## src/rtl/i2c_bus_monitor.sv

```systemverilog
// Oversampling I2C bus monitor: synchronises and deglitches SCL/SDA, detects
// START / REPEATED START / STOP, and deserialises data bits, bytes and the ACK slot.
module i2c_bus_monitor #(
    parameter int SYNC_STAGES = 2,
    parameter int FILTER_LEN  = 3
) (
    input  logic       clk,
    input  logic       reset_n,
    input  logic       sck,
    input  logic       sda,
    input  logic       clear_seen,
    output logic       start_pulse,
    output logic       rstart_pulse,
    output logic       stop_pulse,
    output logic       bus_busy,
    output logic       bit_valid,
    output logic       bit_value,
    output logic       byte_valid,
    output logic [7:0] byte_data,
    output logic       ack_valid,
    output logic       ack,
    output logic       framing_error,
    output logic       seen_start,
    output logic       seen_repeated_start,
    output logic       seen_stop
);

    localparam int CW = $clog2(FILTER_LEN + 1);

    typedef enum logic {
        IDLE,
        ACTIVE
    } state_t;

    state_t state, state_next;

    // Index 0 is SCL, index 1 is SDA.
    logic [1:0]             raw;
    logic [SYNC_STAGES-1:0] sync_q [2];
    logic [CW-1:0]          cnt_q  [2];
    logic [1:0]             filt_q;
    logic [1:0]             prev_q;

    logic       pending, pending_v;
    logic [3:0] bit_idx;
    logic [7:0] shift_q;

    assign raw = {sda, sck};

    // Sync flops and filters reset to 1 so the bus looks idle out of reset.
    always_ff @(posedge clk or negedge reset_n) begin
        if (!reset_n) begin
            for (int i = 0; i < 2; i++) begin
                sync_q[i] <= '1;
                cnt_q[i]  <= '0;
            end
            filt_q <= 2'b11;
            prev_q <= 2'b11;
        end else begin
            for (int i = 0; i < 2; i++) begin
                sync_q[i] <= {sync_q[i][SYNC_STAGES-2:0], raw[i]};
                if (sync_q[i][SYNC_STAGES-1] == filt_q[i]) begin
                    cnt_q[i] <= '0;
                end else if (cnt_q[i] == CW'(FILTER_LEN - 1)) begin
                    filt_q[i] <= ~filt_q[i];
                    cnt_q[i]  <= '0;
                end else begin
                    cnt_q[i] <= cnt_q[i] + CW'(1);
                end
            end
            prev_q <= filt_q;
        end
    end

    logic scl_f, sda_f, scl_p, sda_p;
    logic scl_rise, scl_fall, scl_steady_hi;
    logic det_start, det_rstart, det_stop, det_any;

    assign scl_f = filt_q[0];
    assign sda_f = filt_q[1];
    assign scl_p = prev_q[0];
    assign sda_p = prev_q[1];

    assign scl_rise      = scl_f & ~scl_p;
    assign scl_fall      = ~scl_f & scl_p;
    assign scl_steady_hi = scl_f & scl_p;

    assign det_start  = scl_steady_hi & ~sda_f & sda_p & (state == IDLE);
    assign det_rstart = scl_steady_hi & ~sda_f & sda_p & (state == ACTIVE);
    assign det_stop   = scl_steady_hi & sda_f & ~sda_p;
    assign det_any    = det_start | det_rstart | det_stop;

    always_ff @(posedge clk or negedge reset_n) begin
        if (!reset_n) state <= IDLE;
        else          state <= state_next;
    end

    // NOTE: default assigned first so every path drives state_next; no latch.
    always_comb begin
        state_next = state;
        case (state)
            IDLE:    if (det_start) state_next = ACTIVE;
            ACTIVE:  if (det_stop)  state_next = IDLE;
            default: state_next = IDLE;
        endcase
    end

    assign bus_busy = (state == ACTIVE);

    always_ff @(posedge clk or negedge reset_n) begin
        if (!reset_n) begin
            start_pulse         <= 1'b0;
            rstart_pulse        <= 1'b0;
            stop_pulse          <= 1'b0;
            framing_error       <= 1'b0;
            bit_valid           <= 1'b0;
            bit_value           <= 1'b0;
            byte_valid          <= 1'b0;
            byte_data           <= 8'h00;
            ack_valid           <= 1'b0;
            ack                 <= 1'b0;
            seen_start          <= 1'b0;
            seen_repeated_start <= 1'b0;
            seen_stop           <= 1'b0;
            pending             <= 1'b0;
            pending_v           <= 1'b0;
            bit_idx             <= 4'd0;
            shift_q             <= 8'h00;
        end else begin
            start_pulse   <= det_start;
            rstart_pulse  <= det_rstart;
            stop_pulse    <= det_stop;
            framing_error <= (det_rstart | det_stop) && (bit_idx != 4'd0);
            bit_valid     <= 1'b0;
            byte_valid    <= 1'b0;
            ack_valid     <= 1'b0;

            // NOTE: a new set takes priority over clear_seen in the same cycle.
            seen_start          <= det_start  | (seen_start & ~clear_seen);
            seen_repeated_start <= det_rstart | (seen_repeated_start & ~clear_seen);
            seen_stop           <= det_stop   | (seen_stop & ~clear_seen);

            if (det_any) begin
                // The SCL-high phase of a condition never becomes a data bit.
                pending_v <= 1'b0;
                bit_idx   <= 4'd0;
            end else if (state == ACTIVE) begin
                if (scl_rise) begin
                    pending   <= sda_f;
                    pending_v <= 1'b1;
                end else if (scl_fall && pending_v) begin
                    pending_v <= 1'b0;
                    bit_valid <= 1'b1;
                    bit_value <= pending;
                    if (bit_idx == 4'd8) begin
                        ack_valid <= 1'b1;
                        ack       <= ~pending;
                        bit_idx   <= 4'd0;
                    end else begin
                        shift_q <= {shift_q[6:0], pending};
                        bit_idx <= bit_idx + 4'd1;
                        if (bit_idx == 4'd7) begin
                            byte_valid <= 1'b1;
                            byte_data  <= {shift_q[6:0], pending};
                        end
                    end
                end
            end
        end
    end

endmodule
```

## config.mk

```make
export PLATFORM = ihp-sg13g2
export DESIGN_NAME = i2c_bus_monitor
export DESIGN_NICKNAME = d
export VERILOG_FILES = /design/src/rtl/i2c_bus_monitor.sv
export SDC_FILE = /design/constraint.sdc
export NUM_CORES = 1
export LEC_CHECK = 0
export ABC_CLOCK_PERIOD_IN_PS = 1480
export CAP_MARGIN = 20
export CORE_UTILIZATION = 24
export CTS_CLUSTER_DIAMETER = 150
export DETAILED_ROUTE_END_ITERATION = 12
export DONT_BUFFER_PORTS = 1
export HOLD_SLACK_MARGIN = 0.12
export SETUP_SLACK_MARGIN = 0.02
export SLEW_MARGIN = 10
export SYNTH_ARGS = -nofsm -noshare
export SYNTH_HDL_FRONTEND = slang
export SYNTH_SLANG_ARGS = --single-unit
```

## constraint.sdc

```tcl
create_clock -name clk -period 1.48 [get_ports clk]
set_clock_uncertainty 0.1 [all_clocks]
set_input_delay 0.074 -clock clk [delete_from_list [all_inputs] [get_ports clk]]
set_output_delay 0.074 -clock clk [all_outputs]
set_load 0.01 [all_outputs]
```

==> results of run 1 <==
-- through the flow --
stage,total power [mW],cell area (um2),worst slack [ns]
floorplan,2.463,3228,0.3061
global placement,2.555,3219,0.2424
detailed placement,2.576,3219,0.2208
CTS,3.070,3442,0.2078
global route,3.208,3504,0.1273
finish,3.054,3504,0.2196
-- what timing repair did --
action | CTS | global route
setup buffers | 0 | 0
hold buffers | 5 | 2
hold endpoints to repair | 53 | 46
-- final cells by class --
| type | instances | area [um2] |
|---|---|---|
| clock buffers | 9 | 130.6 |
| inverters | 14 | 78.02 |
| repair buffers | 11 | 172.4 |
| multi-input cells | 70 | 858.2 |
| clock inverters | 2 | 10.89 |
| flip-flops and latches | 46 | 2253 |
| fillers | 865 | 9615 |
-- routing by layer --
layer / wire, um / vias to the layer above
Metal1: - / 526
Metal2: 2440 / 402
Metal3: 1815 / 4
Metal4: 4 / 0
Metal5: 0 / -
-- how the worst max path moves through the flow --
stage	to
after floorplan	byte_data[0]$_DFFE_PN0P_
after global routing	byte_data[5]$_DFFE_PN0P_
after global placement	byte_data[1]$_DFFE_PN0P_
final	byte_data[7]$_DFFE_PN0P_
after CTS	byte_data[2]$_DFFE_PN0P_
after detailed placement	byte_data[2]$_DFFE_PN0P_
-- sequential cells by signal (all words and copies together) (netlist names), 2 cells and up --
register   cells
byte_data      8
shift_q        7
bit_idx        4
cnt_q          4
sync_q         4
filt_q         2
prev_q         2
-- cells by family (layout without fill, tap and decap cells) --
logic type,count (synthesis),count (layout),share of synthesized area (%)
and+or+nand+nor,34,34,10.40
AOI/OAI and AO/OA,14,14,4.157
xor gates and xnor gates,3,3,1.349
buffers and inverters,16,36,3.598
DFF,46,46,69.82
muxes,19,19,10.68
-- power breakdown --
group	internal, mW	switching, mW	total (mW)
Clock	0.227	0.254	0.482
Combinational	0.198	0.189	0.387
Sequential	2.04	0.146	2.18
Total	2.46	0.589	3.05
-- critical path: stages (launching register included) --
cell      delay (ns)
dfrbpq_1        0.22
nand2b_2        0.13
or2_1           0.12
nor4_2          0.16
buf_1           0.22
mux2_1          0.20
-- layout by cell type, fill, tap and decap left out, types with 2 or more instances in the layout --
cell type / count
inv_1: 15
a21oi_1: 3
nor2b_1: 5
nand2b_1: 2
nor3_1: 6
nand3b_1: 2
nor2_1: 3
buf_1: 4
mux2_1: 19
xnor2_1: 3
buf_4: 9
nand2_1: 6
nor4_1: 2
o21ai_1: 8
dfrbpq_1: 46
dlygate4sd3_1: 6
a22oi_1: 2
==> results.toml, run 1 <==
[grt]
top_usage_layer = "Metal2"
grt_usage_pct = 2.877
use_metal2_pct = 7.533
grt_pass1_vias = 987
grtUsagemetal3_pct = 4.335
grt_start_max_net_pins = 47
grt-ovfl-total = 0
antenna_found_initial = 0
grt_first_pass_wirelength_mm = 6.847
grt_use_metal4_pct = 0

[placement]
place_congestion = 0.4569
dp_hpwl_mm = 2.975
post-place-cells = 134
portBuffers = 0

[timing]
setup-violations-final = 0
fmax_mhz = 793.4
timing.final.crit_period_ns = 1.260
slew_viol_final = 0
timing.setup.tns_ns = 0
period_share_pct = 85.16
hold_viol = 0
worstMarginPinSlew_ns = 0.2343
whs_ns = 0.1493
slew_headroom_pct = 90.65
drv_fanout = 1
rsz0062_at_grt = "no"

[outcome]
outcome = "finished with violations"
violations = "max-fanout violations"

[clock_tree]
cts-root-buf = "buf_4"
ctsResizeCount = 0
h-tree-depth = 3
clock_path_buffers = 2
clk_latency_ns = 0.23
cts_tree = "done"
clock_sinks = 46
path_clk_slew_ns = 0.04
cts_buffers = 9

[floorplanning]
num_rows = 30
fp.dieW_um = 151.0
die_h_um = 151.0
tap_cells = 0
die_area_um2 = 22790
io_pins = 26
coreArea_um2 = 13120
initial_core_util_pct = 24.61

[power]
p_leak_nw = 617.6
powerDensity_nw_per_um2 = 871.6
ir_drop_v = 0.005590

[synthesis]
yosysMostFrequentCell = "dfrbpq_1"
synth.yosys.warnings = 1
netlist_area_um2 = 3228
syn_inst = 132
synth_commonest_cells = "46 x dfrbpq_1, 19 x mux2_1, 13 x inv_1"
ys_seq_area_share_pct = 69.82
ys_types = 26
avgSynthCellArea_um2 = 24.45
ys_ff_latch = 46
netlist.area_leader.share_pct = 69.82
syn_nets = 137
synthFlopType = "dfrbpq_1"
yosysTopAreaCell = "dfrbpq_1"
synthTopCellsByArea = "dfrbpq_1 70%, mux2_1 11%, o21ai_1 2.2%"

[final_layout]
num_antenna_cells = 0
layout.nets = 157
final_util_pct = 26.71
drive_gt1_share_pct = 9.211
stdcell_count = 152
syn2layout_area_growth_pct = 8.544

[worst_hold_path]
worstHoldEndpoint = "sync_q[0]$_DFF_PN1_"
min_from = "sda"
min_path_type = "in2reg"
whs_path_depth = 2

[detailed_routing]
num_vias = 932
detail_route.wl_per_cell_um = 28.02
drc = 0
first_iter_violations = 55
via_per_inst = 6.132
drtPass1Iterations = 4
detail-route-antenna-nets = 0
routed_wl_mm = 4.259

[critical_path]
cp_max_fo = 8
ff2ff_setup_slack_ns = 0.22
cp_data_arrival_time_ns = 1.27
required_ns = 1.49
r2r-start = "prev_q[0]$_DFF_PN1_"
startpoint = "prev_q[0]$_DFF_PN1_"
r2r_end = "byte_data[7]$_DFFE_PN0P_"
crit_path_end_kind = "flip-flop"
worstSetupPathType = "reg2reg"
cp-start-kind = "flip-flop"
r2r_cells = 5

[job]
maxCapViolations = 0
Note: power is estimated with default switching activity, not from simulation.
==> inputs of run 2 (changes only) <==
--- a/config.mk
+++ b/config.mk
@@ -12,7 +12,9 @@
 export DETAILED_ROUTE_END_ITERATION = 12
 export DONT_BUFFER_PORTS = 1
 export HOLD_SLACK_MARGIN = 0.12
+export PLACE_DENSITY = 0.4
 export SETUP_SLACK_MARGIN = 0.02
+export SKIP_LAST_GASP = 1
 export SLEW_MARGIN = 10
 export SYNTH_ARGS = -nofsm -noshare
 export SYNTH_HDL_FRONTEND = slang
==> run 2 against run 1 <==
Largest power group unchanged. Critical path depth unchanged. Fmax decreased by 3.7%. The run still ends with max-fanout violations unresolved. Utilization unchanged. Die area unchanged. Combinational power increased by 1%. Total power increased by 0.99%. Cell count unchanged. Sequential power about the same. First-iteration DRC count decreased by 40%.
==> results.toml, run 2 (synthesized netlist as in run 1, its figures left out) <==
[power]
powerDensity_nw_per_um2 = 880.2
switching_share_pct = 20.08
p_seq_share_pct = 71.0
p_switching_mw = 0.6193
p_int_mw = 2.464
ir_drop_v = 0.006054
clockPowerShare_pct = 16.3
power_mw = 3.084
combPwrFrac_pct = 12.7
p_leak_nw = 614.5

[detailed_routing]
via_per_inst = 6.461
num_vias = 982
drtPass1Iterations = 4
detail-route-antenna-nets = 0
drc = 0
routed_wl_mm = 4.572
first_iter_violations = 33
detail_route.wl_per_cell_um = 30.08

[timing]
hold_viol = 0
timing.final.crit_period_ns = 1.309
period_share_pct = 88.44
slew_headroom_pct = 90.31
setup-violations-final = 0
rsz0062_at_grt = "no"
fmax_mhz = 764.0
worstMarginPinSlew_ns = 0.2431
timing.setup.tns_ns = 0
slew_viol_final = 0
drv_fanout = 1
whs_ns = 0.1420

[clock_tree]
cts_tree = "done"
postCtsHoldBufs = 5
cts_setup_buffers = 0
path_clk_slew_ns = 0.05
ctsResizeCount = 0
cts_buffers = 9
h-tree-depth = 3
clk_latency_ns = 0.23
clock_sinks = 46
cts-root-buf = "buf_4"
clock_path_buffers = 2

[grt]
grt_start_max_net_pins = 47
grt_first_pass_wirelength_mm = 7.207
grt_usage_pct = 3.001
grt_pass1_vias = 1028
grt-ovfl-total = 0
antenna_found_initial = 0

[critical_path]
cpMaxStageDelayCell = "buf_1"
critPathMaxStageDelay_ns = 0.23
critical_path.top_delay_family = "simple AND/OR/NAND/NOR gates"
worstSetupPathType = "reg2reg"
cp_max_fo = 8
crit_chain = "nand2b_2 > or2_1 > nor4_2 > buf_1 > mux2_1"
crit_path_end_kind = "flip-flop"
startpoint = "prev_q[0]$_DFF_PN1_"
worst-path-buf-inv = 1
required_ns = 1.50
cp_data_arrival_time_ns = 1.33
cp-start-kind = "flip-flop"
r2r-start = "prev_q[0]$_DFF_PN1_"

[outcome]
violations = "max-fanout violations"
outcome = "finished with violations"

[final_layout]
top_regs = "byte_data (8), shift_q (7)"
multiInputGateArea_um2 = 858.2
seqCellArea_um2 = 2253
stdcell_area_um2 = 3504
final_common_cell = "dfrbpq_1"
drive_gt1_share_pct = 9.211
largest_register_ffs = 8
num_antenna_cells = 0
layout.nets = 157
fillers = 884
final_cell_mix = "46 x dfrbpq_1, 19 x mux2_1, 15 x inv_1, 9 x buf_4, 8 x o21ai_1"
syn2layout_area_growth_pct = 8.544
regMostFlops = "byte_data"
final_util_pct = 26.71

[floorplanning]
coreArea_um2 = 13120
die_area_um2 = 22790
fp.dieW_um = 151.0
initial_core_util_pct = 24.61
die_h_um = 151.0
num_rows = 30
tap_cells = 0
io_pins = 26

[worst_hold_path]
min_from = "sda"
min_path_type = "in2reg"

[placement]
dp_hpwl_mm = 3.128
portBuffers = 0
place_area_um2 = 3219
place_congestion = 0.4575

[job]
maxCapViolations = 0
==> run 2: cell counts in the layout (fill, tap and decap cells not counted) <==
No cell type changed its count.
==> run 2: path summary, 6_finish.rpt <==
check                                           endpoint  slack (ns)  depth (start not counted)
worst min-delay path                 sync_q[0]$_DFF_PN1_        0.14                          2
worst max register to register  byte_data[5]$_DFFE_PN0P_        0.17                          5
worst max-delay path            byte_data[5]$_DFFE_PN0P_        0.17                          5
max in group asynchronous         shift_q[3]$_DFFE_PN0P_        0.84                          2
worst min register to register        cnt_q[0]$_DFF_PN0_        0.17                          1
min in group asynchronous            sync_q[0]$_DFF_PN1_        0.41                          2
==> run 2: worst reg2reg max path: cells and delay by family, from the launching register on <==
family | cells | stage delay (ns)
multiplexers | 1 | 0.20
AND/OR/NAND/NOR | 3 | 0.44
buffers and inverters | 1 | 0.23
flip-flops | 1 | 0.22
==> run 2: stage by stage <==
step | setup slack (ns) | instances
6_report | 0.1710 | 152
5_1_grt | 0.08193 | 152
4_1_cts | 0.1497 | 150
3_5_place_dp | 0.1633 | 134
3_3_place_gp | 0.1977 | 134
2_1_floorplan | 0.3061 | 132
==> run 2: per-layer routing <==
layer / track usage (%) / wire length, um
Metal3: 5.028 / 2118
Metal5: 0 / 0
Metal2: 7.208 / 2450
Metal4: 0 / 4
==> run 2: power groups by stage <==
stage | clock network (mW) | logic [mW] | registers, mW
2_1_floorplan | 0 | 0.273 | 2.19
3_3_place_gp | 0 | 0.352 | 2.21
3_5_place_dp | 0 | 0.363 | 2.22
4_1_cts | 0.523 | 0.374 | 2.20
5_1_grt | 0.571 | 0.442 | 2.22
6_report | 0.504 | 0.391 | 2.19
==> run 2: layout make-up <==
type,instances,area share (%)
flip-flops and latches,46,64.32
multi-input cells,70,24.50
inverters,14,2.227
clock buffers,9,3.729
clock inverters,2,0.3107
repair buffers,11,4.920
